[src/rtl/mem_host_bridge.sv]
`default_nettype none
// ============================================================================
//  Module   : mem_host_bridge
//  Purpose  : Upstream command stage for memory_system. Queues read/write
//             commands in a small FIFO, issues them one at a time over the
//             host_req/host_ack four-phase handshake, and returns results on
//             a valid/ready response channel with a timeout error flag.
//  Options  : MHB_WRITE_RSP_EN - when defined, successful writes also return
//             a response (rsp_wr=1, rsp_rdata=0). When undefined, only reads
//             and timed-out commands produce responses.
//  Revision : 1.0 - initial release
// ============================================================================
module mem_host_bridge #(
    parameter int DEPTH   = 4,
    parameter int ADDR_W  = 16,
    parameter int DATA_W  = 32,
    parameter int TIMEOUT = 64
) (
    input  logic              clk,
    input  logic              rst_n,
    input  logic              cmd_valid,
    output logic              cmd_ready,
    input  logic              cmd_wr,
    input  logic [ADDR_W-1:0] cmd_addr,
    input  logic [DATA_W-1:0] cmd_wdata,
    output logic              rsp_valid,
    input  logic              rsp_ready,
    output logic [DATA_W-1:0] rsp_rdata,
    output logic              rsp_wr,
    output logic              rsp_err,
    output logic              host_req,
    output logic              host_wr_en,
    output logic [ADDR_W-1:0] host_addr,
    output logic [DATA_W-1:0] host_wdata,
    input  logic [DATA_W-1:0] host_rdata,
    input  logic              host_ack,
    output logic              busy,
    output logic [15:0]       err_cnt
);

    localparam int c_PTR_W = (DEPTH > 1) ? $clog2(DEPTH) : 1;
    localparam int c_CNT_W = c_PTR_W + 1;
    localparam int c_TMO_W = $clog2(TIMEOUT + 1);

    localparam logic [c_CNT_W-1:0] c_FULL     = c_CNT_W'(DEPTH);
    localparam logic [c_TMO_W-1:0] c_TMO_LAST = c_TMO_W'(TIMEOUT - 1);
    localparam logic [15:0]        c_ERR_MAX  = 16'hFFFF;

    localparam logic [1:0] c_ST_IDLE = 2'd0;
    localparam logic [1:0] c_ST_REQ  = 2'd1;
    localparam logic [1:0] c_ST_RSP  = 2'd2;
    localparam logic [1:0] c_ST_GAP  = 2'd3;

    // Command FIFO storage and bookkeeping
    logic [DEPTH-1:0]   r_fifo_wr;
    logic [ADDR_W-1:0]  r_fifo_addr  [DEPTH];
    logic [DATA_W-1:0]  r_fifo_wdata [DEPTH];
    logic [c_PTR_W-1:0] r_wptr;
    logic [c_PTR_W-1:0] r_rptr;
    logic [c_CNT_W-1:0] r_count;

    // Sequencer state and registered outputs
    logic [1:0]         r_state;
    logic [c_TMO_W-1:0] r_tmo;
    logic               r_host_req;
    logic               r_host_wr_en;
    logic [ADDR_W-1:0]  r_host_addr;
    logic [DATA_W-1:0]  r_host_wdata;
    logic               r_rsp_valid;
    logic [DATA_W-1:0]  r_rsp_rdata;
    logic               r_rsp_wr;
    logic               r_rsp_err;
    logic [15:0]        r_err_cnt;

    logic w_full;
    logic w_push;
    logic w_pop;

    assign w_full = (r_count == c_FULL);
    assign w_push = cmd_valid && !w_full;
    // A new request may only start once the previous ack has fully dropped.
    assign w_pop  = (r_state == c_ST_IDLE) && (r_count != '0) && !host_ack;

    assign cmd_ready  = !w_full;
    assign busy       = (r_count != '0) || (r_state != c_ST_IDLE);
    assign host_req   = r_host_req;
    assign host_wr_en = r_host_wr_en;
    assign host_addr  = r_host_addr;
    assign host_wdata = r_host_wdata;
    assign rsp_valid  = r_rsp_valid;
    assign rsp_rdata  = r_rsp_rdata;
    assign rsp_wr     = r_rsp_wr;
    assign rsp_err    = r_rsp_err;
    assign err_cnt    = r_err_cnt;

    // Command FIFO: write on push, advance read pointer on pop, both may coincide
    always_ff @(posedge clk or negedge rst_n) begin
        if (!rst_n) begin
            r_wptr    <= '0;
            r_rptr    <= '0;
            r_count   <= '0;
            r_fifo_wr <= '0;
            for (int i = 0; i < DEPTH; i++) begin
                r_fifo_addr[i]  <= '0;
                r_fifo_wdata[i] <= '0;
            end
        end else begin
            if (w_push) begin
                r_fifo_wr[r_wptr]    <= cmd_wr;
                r_fifo_addr[r_wptr]  <= cmd_addr;
                r_fifo_wdata[r_wptr] <= cmd_wdata;
                r_wptr               <= r_wptr + 1'b1;
            end
            if (w_pop) begin
                r_rptr <= r_rptr + 1'b1;
            end
            case ({w_push, w_pop})
                2'b10:   r_count <= r_count + 1'b1;
                2'b01:   r_count <= r_count - 1'b1;
                default: r_count <= r_count;
            endcase
        end
    end

    // Host handshake sequencer: issue, wait for ack or timeout, return response, gap
    always_ff @(posedge clk or negedge rst_n) begin
        if (!rst_n) begin
            r_state      <= c_ST_IDLE;
            r_tmo        <= '0;
            r_host_req   <= 1'b0;
            r_host_wr_en <= 1'b0;
            r_host_addr  <= '0;
            r_host_wdata <= '0;
            r_rsp_valid  <= 1'b0;
            r_rsp_rdata  <= '0;
            r_rsp_wr     <= 1'b0;
            r_rsp_err    <= 1'b0;
            r_err_cnt    <= '0;
        end else begin
            case (r_state)
                c_ST_IDLE: begin
                    if (w_pop) begin
                        r_host_req   <= 1'b1;
                        r_host_wr_en <= r_fifo_wr[r_rptr];
                        r_host_addr  <= r_fifo_addr[r_rptr];
                        r_host_wdata <= r_fifo_wdata[r_rptr];
                        r_tmo        <= '0;
                        r_state      <= c_ST_REQ;
                    end
                end
                c_ST_REQ: begin
                    if (host_ack) begin
                        // An ack on the same edge as the last timeout cycle still counts as success.
                        r_host_req <= 1'b0;
`ifdef MHB_WRITE_RSP_EN
                        r_rsp_valid <= 1'b1;
                        r_rsp_rdata <= r_host_wr_en ? '0 : host_rdata;
                        r_rsp_wr    <= r_host_wr_en;
                        r_rsp_err   <= 1'b0;
                        r_state     <= c_ST_RSP;
`else
                        if (r_host_wr_en) begin
                            // Successful writes are silent in this build.
                            r_state <= c_ST_GAP;
                        end else begin
                            r_rsp_valid <= 1'b1;
                            r_rsp_rdata <= host_rdata;
                            r_rsp_wr    <= 1'b0;
                            r_rsp_err   <= 1'b0;
                            r_state     <= c_ST_RSP;
                        end
`endif
                    end else if (r_tmo == c_TMO_LAST) begin
                        r_host_req  <= 1'b0;
                        r_rsp_valid <= 1'b1;
                        r_rsp_rdata <= '0;
                        r_rsp_wr    <= r_host_wr_en;
                        r_rsp_err   <= 1'b1;
                        if (r_err_cnt != c_ERR_MAX) begin
                            r_err_cnt <= r_err_cnt + 1'b1;
                        end
                        r_state <= c_ST_RSP;
                    end else begin
                        r_tmo <= r_tmo + 1'b1;
                    end
                end
                c_ST_RSP: begin
                    if (rsp_ready) begin
                        r_rsp_valid <= 1'b0;
                        r_state     <= c_ST_GAP;
                    end
                end
                c_ST_GAP: begin
                    // Hold off until a late or stuck ack has been released.
                    if (!host_ack) begin
                        r_state <= c_ST_IDLE;
                    end
                end
                default: begin
                    r_state <= c_ST_IDLE;
                end
            endcase
        end
    end

endmodule
`default_nettype wire
[config.mk]
export PLATFORM = asap7
export DESIGN_NAME = mem_host_bridge
export DESIGN_NICKNAME = d
export VERILOG_FILES = /design/src/rtl/mem_host_bridge.sv
export SDC_FILE = /design/constraint.sdc
export NUM_CORES = 1
export LEC_CHECK = 0
export ABC_AREA = 1
export BUFFER_PORTS_ARGS = -buffer_cell BUFx2_ASAP7_75t_R
export CORE_UTILIZATION = 59
export CORNER = BC
export CTS_CLUSTER_DIAMETER = 50
export DETAILED_ROUTE_END_ITERATION = 10
export PLACE_DENSITY = 0.78
export SLEW_MARGIN = 20
export SYNTH_ARGS = -nofsm -noshare
export SYNTH_HDL_FRONTEND = slang
export SYNTH_SLANG_ARGS = --single-unit
[constraint.sdc]
# times in ps, capacitances in fF
create_clock -name clk -period 230 [get_ports clk]
set_clock_uncertainty 20 [all_clocks]
set_input_delay 23 -clock clk [delete_from_list [all_inputs] [get_ports clk]]
set_output_delay 23 -clock clk [all_outputs]
set_load 10 [all_outputs]
Word level (Yosys, flattened, before mapping)

Index checks and enable logic that the tools add are counted.
W data, S select, Z words.

Register bits after elaboration: 313
Output and inout port bits: 103

Add/sub/neg operators: 6
$lt $le $gt $ge: 6
Equal/unequal tests: 16
Mux-type cells: 45
Bitwise gates (word level): 3
Reduce and logical (&&, ||, !) cells: 22

Operators with widths:

| operator                | count |
|---|---|
| $mux W32                | 6 |
| $bwmux W128             | 1 |
| $bmux W32 S2            | 1 |
| $bwmux W64              | 1 |
| $demux W32 S2           | 1 |
| $mux W16                | 3 |
| $bmux W16 S2            | 1 |
| $demux W16 S2           | 1 |
| $mux W7                 | 3 |
| $add A16 B1 Y16 const B | 1 |
| $ne A16 B16 Y1 const B  | 1 |
| $reduce_and A4 Y1       | 4 |
| $mux W1                 | 14 |
| $pmux W7 S2             | 1 |
| $ne A2 B2 Y1 const B    | 6 |
| $mux W2                 | 5 |
| $reduce_bool A2 Y1      | 5 |
| $pmux W2 S4             | 1 |
| $add A7 B1 Y7 const B   | 1 |
| $eq A7 B6 Y1 const B    | 1 |
| $eq A2 B2 Y1 const B    | 3 |
| $ge A3 B3 Y1 const B    | 2 |
| $lt A2 B3 Y1 const B    | 2 |
| $ne A3 B3 Y1 const B    | 2 |
| 21 further kinds        | 31 |

Logic depth before layout (Yosys ltp)

Gate-level depths: netlist of the first run.

Depth after elaboration: 6
Depth in mapped cells: 9
Mapped depth without buffers: 8

Least setup slack after synthesis of the first run

OpenSTA, ideal clock, no wires.

Path type: register to register
Start: register r_tmo[0]
End: register r_rsp_rdata[22] (netlist: rsp_rdata[22])
Library setup time: 14.6 ps
Data arrival time: 186.8 ps
Required time: 195.4 ps
Setup slack: 8.6 ps
Stages on the path, launching flop included: 8
Buffers on the path: 2
Period minus slack after synthesis: 221.4 ps
Cell sequence: DFFASRHQNx1 > NOR2x2 > NAND2x2 > OAI21x1 > NAND3x2 > BUFx6f > BUFx6f > OA21x2

Longest elaborated chain between the ends: 3

RTL lines:

| what                                | RTL line | RTL |
|---|---|---|
| start, declared                     | 64       | `logic [c_TMO_W-1:0] r_tmo;` |
| start signal, assigned              | 184      | `r_tmo <= r_tmo + 1'b1;` |
| $eq A7 B6 Y1                        | 173      | `end else if (r_tmo == c_TMO_LAST) begin` |
| $reduce_bool A2 Y1 (no source line) | --       |  |
| $reduce_and A3 Y1 (no source line)  | --       |  |
| end signal, assigned                | 167      | `r_rsp_rdata <= host_rdata;` |
| end, declared                       | 70       | `logic [DATA_W-1:0] r_rsp_rdata;` |

No other way between the ends.
A chain may end at the register's enable or synchronous reset.

Worst setup path in the final report of the first run

Start: register r_count[0]
End: register r_fifo_wdata[45] (netlist bit)

Longest elaborated chain between the ends: 3

RTL lines:

| what                          | RTL line | RTL |
|---|---|---|
| start, declared               | 60       | `logic [c_CNT_W-1:0] r_count;` |
| start signal, assigned        | 118      | `2'b10: r_count <= r_count + 1'b1;` |
| start signal, assigned        | 119      | `2'b01: r_count <= r_count - 1'b1;` |
| start signal, assigned        | 120      | `default: r_count <= r_count;` |
| $eq A3 B3 Y1                  | 79       | `assign w_full = (r_count == c_FULL);` |
| $logic_not A1 Y1              | 80       | `assign w_push = cmd_valid && !w_full;` |
| $logic_and A1 B1 Y1           | 80       |  |
| end signal, assigned by index | 111      | `r_fifo_wdata[r_wptr] <= cmd_wdata;` |
| end, declared                 | 57       | `logic [DATA_W-1:0] r_fifo_wdata [DEPTH];` |

No other way between the ends.

==> run summary, run 1 <==
status: finished, violations left
failing checks: setup timing
Clock Root Buffer: BUFx4
setup violators final: 10
largest cells by area after synthesis: DFFASRHQNx1 (53%), AO21x1 (16%), NOR2x1 (9.2%), OAI21x1 (3.9%), AND2x2 (3.2%)
yosys warns: 1
crit path DAT: 268 ps
Post-DP HPWL: 3040 um
Syn Area/Cell: 0.147 um^2
global route total overflow: 0
via count: 17.5k
M3 WL: 2610 um
io pins: 189
Slew @ Worst Pin: 78.3 ps
clk slew on worst S/H paths: 12 ps
M2 Routed Length: 1660 um
Synth area leader: DFFASRHQNx1
switch share: 40.8%
Max-slew headroom: 75.5%
Crit. End Element: flip-flop
Post-DP Area: 255 um^2
Floorplan Core Area: 379 um^2
die height: 21.5 um
crit-path max FO: 28
Finished Cell Area: 296 um^2
Main synth FF type: DFFASRHQNx1
first-pass GRT wire length: 8290 um
CP startpoint kind: flip-flop
Internal: 7.11 mW
Rows: 72
Fmax: 4.28 GHz
Worst EP required: 265 ps
drt first pass iters: 7
CP most frequent cell: NAND2x2
Distinct cells, synth: 31
Mapped Area: 225 um^2
port bufs: 188
CP max-delay cell: DFFASRHQNx1
CP Cell Sequence: NAND2x2 > OA21x2 > NAND2x2 > NOR2x2 > BUFx6f > NOR2x1 > AO21x1
Final Util: 78.0%
worst min path class: in -> reg
FF+latch count, synth: 313
die width: 21.5 um
Post-Route WL: 5120 um
post-route worst setup slack: -3.84 ps
Final Wtd Congestion: 0.557
drc violations: 0
Pleak: 141 nW
Max Cap Viol: 0
clock power share: 13.7%
Clock Latency Late Sink: 71 ps
Tmin final: 234 ps
cell count after synthesis: 1529
asr flop ratio synth: 100%
VDD IR max: 0.0197 V
Comb power frac: 51.8%
Layout fillers: 1702
H-Tree Depth: 2
largest net degree at the start of global routing: 78
Initial Utilization: 59.4%
Worst path max stage delay: 49 ps
total CTS buffers: 37
vias in the first global route: 16.5k
clk sinks: 313
commonest cells in the netlist: AO21x1 (417), DFFASRHQNx1 (313), NOR2x1 (238)
Post-DRT Antenna Nets: 0
die area: 464 um^2
area share of the largest cell type after synthesis: 52.7%
CP Class: reg -> reg
routed wl M4: 692 um
Clock Path Buffers: 3
fraction of layout cells with a size suffix above 1: 35.5%
P_sw: 4.89 mW
DR vias/cell: 6.72
Final Hold Viols: 0
most instantiated library cell after synthesis: AO21x1
Final #Nets: 2523
Power Dens Cells: 40600 mW/mm^2
Routed wire per std cell: 1.97 um
number of diodes: 0
Final period util: 102%
Reg power frac: 34.5%
initial drt markers: 412
register area share after synthesis: 52.7%
Tot GR Track Use: 13.6%
Area Overhead vs Synth: 31.3%
Max Slew Vio Count: 0
CTS tree: built
RSZ-0062 raised after global routing: true
-- path summary, 6_finish.rpt --
path | from | to | slack [ps] | cells after the start
min in group asynchronous | rst_n | err_cnt[11] | 7 | 8
min | host_rdata[24] | rsp_rdata[24] | 6 | 7
max reg2reg | r_count[0] | r_fifo_wdata[45] | -4 | 7
max | r_count[0] | r_fifo_wdata[45] | -4 | 7
max in group asynchronous | rst_n | host_addr[6] | 73 | 11
min reg2reg | host_wdata[4] | host_wdata[4] | 18 | 1
-- power by group through the flow --
stage | logic [mW] | clock network [mW] | registers (mW)
after floorplan | 5.07 | 0 | 4.09
after global placement | 5.77 | 0 | 4.15
after detailed placement | 5.83 | 0 | 4.17
after CTS | 6.09 | 1.65 | 4.12
after global routing | 6.45 | 1.72 | 4.19
final | 6.22 | 1.64 | 4.14
-- through the flow --
| step | total power, mW | worst slack, ps | setup TNS (ps) | cells | hold slack (ps) |
|---|---|---|---|---|---|
| after floorplan | 9.16 | 8.60 | 0 | 1841 | -13.9 |
| after global placement | 9.92 | 2.66 | 0 | 2131 | 12.2 |
| after detailed placement | 10.0 | -2.17 | -2.17 | 2131 | 12.2 |
| after CTS | 11.9 | -1.86 | -1.86 | 2586 | 0.443 |
| after global routing | 12.4 | -7.33 | -127 | 2598 | 1.67 |
| final | 12.0 | -3.84 | -14.2 | 2598 | 6.21 |
-- sequential cells by signal, indices dropped and copies added, names as in the netlist --
name          flops
rsp_err           1
host_req          1
host_wdata       32
err_cnt          16
r_fifo_wr         4
r_fifo_addr      64
host_wr_en        1
rsp_wr            1
rsp_valid         1
r_rptr            2
r_state           2
r_tmo             7
r_count           3
host_addr        16
r_wptr            2
r_fifo_wdata    128
rsp_rdata        32
-- cell type report --
cell class / instances / area, um^2 / share of cell area [%]
flip-flops and latches: 313 / 119 / 40.1
multi-input cells: 986 / 92.7 / 31.3
repair buffers: 654 / 51.8 / 17.5
tie cells: 313 / 13.7 / 4.63
clock buffers: 56 / 8.63 / 2.92
inverters: 132 / 5.92 / 2.00
well taps: 144 / 4.20 / 1.42
-- critical path, delay by kind of cell, from the launching register on --
kind | cells | cell delay, ps
flops | 1 | 49
compound gates | 2 | 44
buf+inv | 1 | 25
simple gates | 4 | 65
-- metal layers --
layer / track usage, % / vias up / share of wire, %
M5: 3.18 / 0 / 3.1
M2: 31.9 / 9418 / 32
M3: 28.6 / 1416 / 51
M6: 0 / 0 / 0
M4: 3.01 / 164 / 14
M7: 0 / - / 0
M1: - / 6453 / -
-- cell families (layout without fill, tap and decap cells) --
logic type | Yosys count | in the layout | synth area share [%]
AOI/OAI and AO/OA | 557 | 557 | 23.2
DFF | 313 | 313 | 52.7
buffers and inverters | 229 | 842 | 6.28
and+or+nand+nor | 418 | 418 | 17.0
xor gates and xnor gates | 11 | 11 | 0.790
other | 1 | 313 | 0.0194
-- what timing repair did --
| item | in CTS | in global routing |
|---|---|---|
| hold buffers | 393 | 3 |
| cloned | 0 | 0 |
| setup buffers | 6 | 7 |
| pin swaps | 0 | 5 |
| setup endpoints to repair | 20 | 109 |
| resized for setup | 6 | 20 |
| hold endpoints to repair | 565 | 28 |
-- layout by cell type (no fill, tap or decap), types with 2 or more instances in the layout --
master | netlist | routed
BUFx2 | 58 | 590
AO21x1 | 417 | 417
DFFASRHQNx1 | 313 | 313
TIEHIx1 | 1 | 313
NOR2x1 | 238 | 237
INVx1 | 127 | 125
AND2x2 | 82 | 81
OAI21x1 | 75 | 75
NAND2x1 | 63 | 60
OA21x2 | 43 | 43
BUFx8 | 0 | 40
BUFx3 | 27 | 36
BUFx6f | 9 | 28
AOI21x1 | 19 | 19
XOR2x2 | 9 | 9
AND3x1 | 8 | 8
NAND2x2 | 5 | 8
NOR2x2 | 7 | 8
NAND3x1 | 7 | 7
BUFx4 | 0 | 5
INVx2 | 2 | 4
AND2x4 | 2 | 3
INVx3 | 3 | 3
NOR3x1 | 3 | 3
BUFx12 | 0 | 2
BUFx10 | 0 | 2
BUFx12f | 0 | 2
BUFx4f | 3 | 2
BUFx16f | 0 | 2
(Power assumes the default switching activity.)
==> run 2: changes to the inputs <==
Settings changed: REMOVE_ABC_BUFFERS from default to 1.
==> run 2 against run 1 <==
Global-route usage increased by 0.15 points. Critical path depth is 2 lower. First-iteration DRC count down 10%. The run still ends with setup timing unresolved. Design area grew 1.2%. Via count increased by 1.7%. Final cell count grew 0.77%. Die area unchanged. Maximum frequency fell by 0.23%. Clock power rose by 6%. Register-to-register slack gained 3 ps. Count of clock-buffer cells in the layout grew 6. Largest cell class unchanged. Critical path type is now reg -> out.
==> run summary, run 2 (synthesis results as in run 1) <==
initial drt markers: 371 (-10%)
clk sinks: 313 (unchanged)
DP Worst Slack: 1.60 ps (+3.77 ps)
total CTS buffers: 36 (-2.7%)
CP Cell Sequence: NAND2x2 > NOR2x1 > BUFx3 > NAND2x2 > BUFx6f
Worst path max stage delay: 49 ps (about the same)
Final period util: 102% (+0.24 points)
Top reg by flops: r_fifo_wdata
global route total overflow: 0 (unchanged)
Final Hold Viols: 0 (unchanged)
Critical R2R Launch: r_tmo[0]
Tot GR Track Use: 13.7% (+0.15 points)
Final Wtd Congestion: 0.580 (+4.2%)
setup violators final: 7 (-3)
CP Depth: 5 (-2)
DR vias/cell: 6.78 (+0.89%)
Slew @ Worst Pin: 188 ps (+109 ps)
Clock Root Buffer: BUFx4
Max Slew Vio Count: 0 (unchanged)
crit path buf inv count: 2 (+1)
Worst setup startpoint: r_count[0]
status: finished, violations left
Finished Cell Area: 299 um^2 (+1.2%)
Seq. cell area: 119 um^2 (unchanged)
FF-to-FF End: rsp_rdata[17]
die height: 21.5 um (unchanged)
failing checks: setup timing
r2r worst-path depth: 7 (unchanged)
die width: 21.5 um (unchanged)
Initial Utilization: 59.4% (unchanged)
clk slew on worst S/H paths: 12 ps (about the same)
Tmin final: 234 ps (+0.546 ps)
Rows: 72 (unchanged)
Pleak: 145 nW (+2.9%)
H-Tree Depth: 2 (unchanged)
Fmax: 4.27 GHz (-0.23%)
CP top delay family: flip-flops
drt first pass iters: 4 (-3)
Crit. End Element: output pin
die area: 464 um^2 (unchanged)
Power Dens Cells: 41100 mW/mm^2 (+1.3%)
Layout fillers: 1699 (-0.18%)
CTS tree: built
via count: 17.7k (+1.7%)
r2r setup slk: -0.6 ps (+3 ps)
CP most frequent cell: NAND2x2
Area Overhead vs Synth: 32.8%
Final #Nets: 2535 (+0.48%)
Clock Path Buffers: 3 (unchanged)
io pins: 189 (unchanged)
CP max-delay cell: DFFASRHQNx1
Post-DP HPWL: 3160 um (+3.9%)
Routed wire per std cell: 2.05 um (+4.2%)
crit path DAT: 191 ps (-77 ps)
RSZ-0062 raised after global routing: true
commonest non-fill, non-tap cells in the layout: BUFx2 (591), AO21x1 (417), DFFASRHQNx1 (313), TIEHIx1 (313), NOR2x1 (235)
fraction of layout cells with a size suffix above 1: 36.0% (+0.48 points)
number of diodes: 0 (unchanged)
Post-Route WL: 5370 um (+5.0%)
max FFs per register: 128 (unchanged)
Post-DRT Antenna Nets: 0 (unchanged)
Post-DP Area: 257 um^2 (+0.66%)
Worst EP required: 187 ps (-78 ps)
Max-slew headroom: 41.3% (-34 points)
largest net degree at the start of global routing: 66 (-15%)
CP startpoint kind: flip-flop
Clock Latency Late Sink: 71 ps (about the same)
post-route worst setup slack: -4.39 ps (-0.546 ps)
first-pass GRT wire length: 8380 um (+1.1%)
Floorplan Core Area: 379 um^2 (unchanged)
drc violations: 0 (unchanged)
Max Cap Viol: 0 (unchanged)
Setup crit end: busy
CP Class: reg -> out
VDD IR max: 0.0116 V (-41%)
crit-path max FO: 3 (-89%)
worst min path class: in -> reg
area of the multi-input gates: 92.6 um^2 (about the same)
Largest regs: r_fifo_wdata (128), r_fifo_addr (64)
port bufs: 188 (unchanged)
vias in the first global route: 16.6k (+0.27%)
commonest non-fill, non-tap cell in the layout: BUFx2
[run 2: cell count changes in the layout (fill, tap and decap cells not counted), sizes merged]
| cell | before | now |
|---|---|---|
| INV | 132 | 133 |
| BUF | 710 | 729 |
[run 2: where the power goes]
group / internal [mW] / switching [mW]
clock: 1.02 / 0.722
sequential: 3.42 / 0.742
combinational: 2.88 / 3.53
[run 2: metrics by stage]
step	hold slack (ps)	util (%)	total power, mW	cells	TNS (ps)
after global routing	1.96	78.9	12.6	2618	-99.9
final	6.85	78.9	12.3	2618	-8.64
after detailed placement	6.98	67.8	10.1	2139	0
after CTS	2.45	78.0	12.1	2598	-9.66
after floorplan	-13.9	-	9.04	1744	-31488
after global placement	7.99	67.8	9.98	2139	0
[run 2: final cells by class]
class	instances	area share (%)
flip-flops and latches	313	39.7
multi-input cells	986	31.0
repair buffers	667	18.3
tie cells	313	4.58
clock buffers	62	3.13
inverters	132	1.97
well taps	144	1.40
clock inverters	1	0.0244
[run 2: tightest hold or removal path: stages]
cell,delay [ps]
BUFx2,10
BUFx2,12
BUFx2,12
BUFx2,14
OAI22x1,6
BUFx2,16
OAI21x1,10
OAI21x1,6
[run 2: worst min path at each step]
stage	start	endpoint	slack (ps)	cells after the start
finish	rsp_ready	r_state[0]	7	8
global route	host_rdata[23]	rsp_rdata[23]	2	7
CTS	host_rdata[1]	rsp_rdata[1]	2	7
detailed placement	rst_n	rsp_rdata[23]	7	1
global placement	rst_n	rsp_rdata[31]	8	1
floorplan	rst_n	err_cnt[0]	-14	0
[run 2: layer usage]
layer	global-route usage, %	share of wire, %	routed length (um)
M2	31.7	32	1720
M3	30.0	52	2810
M4	2.86	13	712
M5	2.42	2.4	131
M6	0	0.037	2
M7	0	0	0
[run 2: timing repair]
item / in CTS / in global routing
gates cloned: 0 / 6
pin swaps: 1 / 5
setup buffers: 3 / 14
gates resized for setup: 7 / 35
hold buffers: 393 / 0
endpoints found under the setup margin: 22 / 122
hold endpoints to repair: 564 / 0
==> run 3: changes to the inputs <==
Settings changed: CAP_MARGIN from default to 40, MAX_ROUTING_LAYER from default to M5, REMOVE_ABC_BUFFERS 1 to default.
==> run 3 against run 2 <==
The run still ends with setup timing unresolved. Setup slack improved by 2.1 ps. Die area stayed put. Hold slack worse by 1.9 ps. Utilization fell by 0.29 points. Sequential power barely moved. Total power increased by 0.15%.
==> run summary, run 3 (synthesis results as in run 1) <==
Worst EP required: 266 ps (+79 ps)
Top reg by flops: r_fifo_wdata
failing checks: setup timing
H-Tree Depth: 2 (unchanged)
Tot GR Track Use: 18.1% (+4.4 points)
Post-DRT Antenna Nets: 0 (unchanged)
Largest regs: r_fifo_wdata (128), r_fifo_addr (64)
Layout fillers: 1671 (-1.6%)
die width: 21.5 um (unchanged)
commonest non-fill, non-tap cell in the layout: BUFx2
die area: 464 um^2 (unchanged)
crit path DAT: 268 ps (+77 ps)
Rows: 72 (unchanged)
Post-Route WL: 5320 um (-1.0%)
Final #Nets: 2523 (-0.47%)
CP max-delay cell: DFFASRHQNx1
Clock Root Buffer: BUFx4
vias in the first global route: 16.7k (+1.0%)
worst min path class: in -> reg
port bufs: 188 (unchanged)
DR vias/cell: 6.79 (+0.16%)
Fmax: 4.30 GHz (+0.90%)
Post-DP HPWL: 3010 um (-4.7%)
Hold Path Origin: host_ack
Pleak: 143 nW (-1.1%)
fraction of layout cells with a size suffix above 1: 35.9% (-0.15 points)
Slew @ Worst Pin: 121 ps (-67.0 ps)
first-pass GRT wire length: 8450 um (+0.76%)
area of the multi-input gates: 92.7 um^2 (+0.13%)
clk sinks: 313 (unchanged)
Power Dens Cells: 41300 mW/mm^2 (+0.53%)
global route total overflow: 0 (unchanged)
clk slew on worst S/H paths: 11 ps (about the same)
Seq. cell area: 119 um^2 (unchanged)
status: finished, violations left
Inst Count DP: 2131 (-0.37%)
r2r setup slk: -2 ps (-2 ps)
Clock Latency Late Sink: 72 ps (+2 ps)
CP Class: reg -> reg
Max Slew Vio Count: 0 (unchanged)
Routed wire per std cell: 2.04 um (-0.55%)
DP Worst Slack: 2.09 ps (+0.494 ps)
Area Overhead vs Synth: 32.3%
Crit. End Element: flip-flop
CP startpoint kind: flip-flop
via count: 17.7k (-0.30%)
initial drt markers: 385 (+3.8%)
final std cells w/o fill: 2606 (-0.46%)
setup TNS: -17.6 ps (-8.94 ps)
FF-to-FF End: r_fifo_addr[27]
io pins: 189 (unchanged)
Hold Path Cell Cnt: 7 (-1)
Floorplan Core Area: 379 um^2 (unchanged)
Critical R2R Launch: r_count[0]
Max Cap Viol: 0 (unchanged)
CP most frequent cell: NAND2x2
Max-slew headroom: 62.3% (+21 points)
Hold Path Sink: err_cnt[13]
VDD IR max: 0.0122 V (+4.6%)
die height: 21.5 um (unchanged)
setup violators final: 14 (+7)
Final period util: 101% (-0.91 points)
r2r worst-path depth: 7 (unchanged)
largest net degree at the start of global routing: 52 (-21%)
Final Hold Viols: 0 (unchanged)
WHS: 4.98 ps (-1.87 ps)
post-route worst setup slack: -2.31 ps (+2.08 ps)
drc violations: 0 (unchanged)
Clock Path Buffers: 3 (unchanged)
drt first pass iters: 4 (unchanged)
max FFs per register: 128 (unchanged)
Final Util: 78.6% (-0.29 points)
RSZ-0062 raised after global routing: true
commonest non-fill, non-tap cells in the layout: BUFx2 (585), AO21x1 (417), DFFASRHQNx1 (313), TIEHIx1 (313), NOR2x1 (233)
CP Cell Sequence: NAND2x2 > OA21x2 > NAND2x2 > NOR2x2 > BUFx6f > NOR2x1 > AO21x1
crit-path max FO: 30 (+27)
Final Wtd Congestion: 0.612 (+5.6%)
Initial Utilization: 59.4% (unchanged)
CTS tree: built
number of diodes: 0 (unchanged)
total CTS buffers: 37 (+2.8%)
Worst path max stage delay: 49 ps (about the same)
Tmin final: 232 ps (-2.08 ps)
run 3: cell types whose count changed in the layout (fill, tap and decap cells not counted), moves of 3 or more:
cell and change:
BUFx6f -5, BUFx24 -3, BUFx4f -4, BUFx2 -6
BUFx12 +5
run 3: worst max-delay path by stage:
stage                             to  cells past startpoint  startpoint
finish               r_fifo_addr[27]                      7  r_count[0]
global placement    r_fifo_wdata[43]                      6  r_count[0]
global route         r_fifo_addr[27]                      7  r_count[0]
detailed placement  r_fifo_wdata[45]                      7  r_count[0]
floorplan              rsp_rdata[22]                      7    r_tmo[0]
CTS                             busy                      4  r_state[1]
run 3: area by class of cell:
cell class              instances  share of cell area, %
flip-flops and latches        313                   39.8
tie cells                     313                   4.59
multi-input cells             986                   31.1
repair buffers                654                   17.5
well taps                     144                   1.41
clock inverters                 1                 0.0245
clock buffers                  63                   3.51
inverters                     132                   1.99
run 3: power by group:
group          switching (mW)  internal [mW]
combinational            3.50           2.77
clock                   0.736           1.17
sequential              0.733           3.42
run 3: repair_timing:
action,CTS,global route
setup buffers,5,9
gates resized for setup,8,21
pin swaps,1,3
cloned,0,2
endpoints found under the hold margin,567,15
hold buffers,391,3
setup endpoints to repair,4,91
run 3: worst max-delay path: cells and delay by family, from the launching register on:
family / cells / cell delay (ps)
buffers and inverters: 1 / 27
AO/OA/AOI/OAI: 2 / 44
AND/OR/NAND/NOR: 4 / 65
flip-flops: 1 / 49
run 3: metrics by stage:
step / area (um^2) / power, mW
finish: 298 / 12.3
global route: 298 / 12.7
CTS: 295 / 12.1
detailed placement: 255 / 10.0
global placement: 255 / 9.93
floorplan: 239 / 9.16
run 3: metal layers:
| metal | global-route usage, % | vias to the layer above | routed length [um] |
|---|---|---|---|
| M4 | 2.66 | 163 | 639 |
| M6 | - | 0 | 0 |
| M5 | 2.92 | 0 | 158 |
| M1 | - | 6461 | - |
| M2 | 31.9 | 9653 | 1740 |
| M7 | - | - | 0 |
| M3 | 30.3 | 1412 | 2790 |
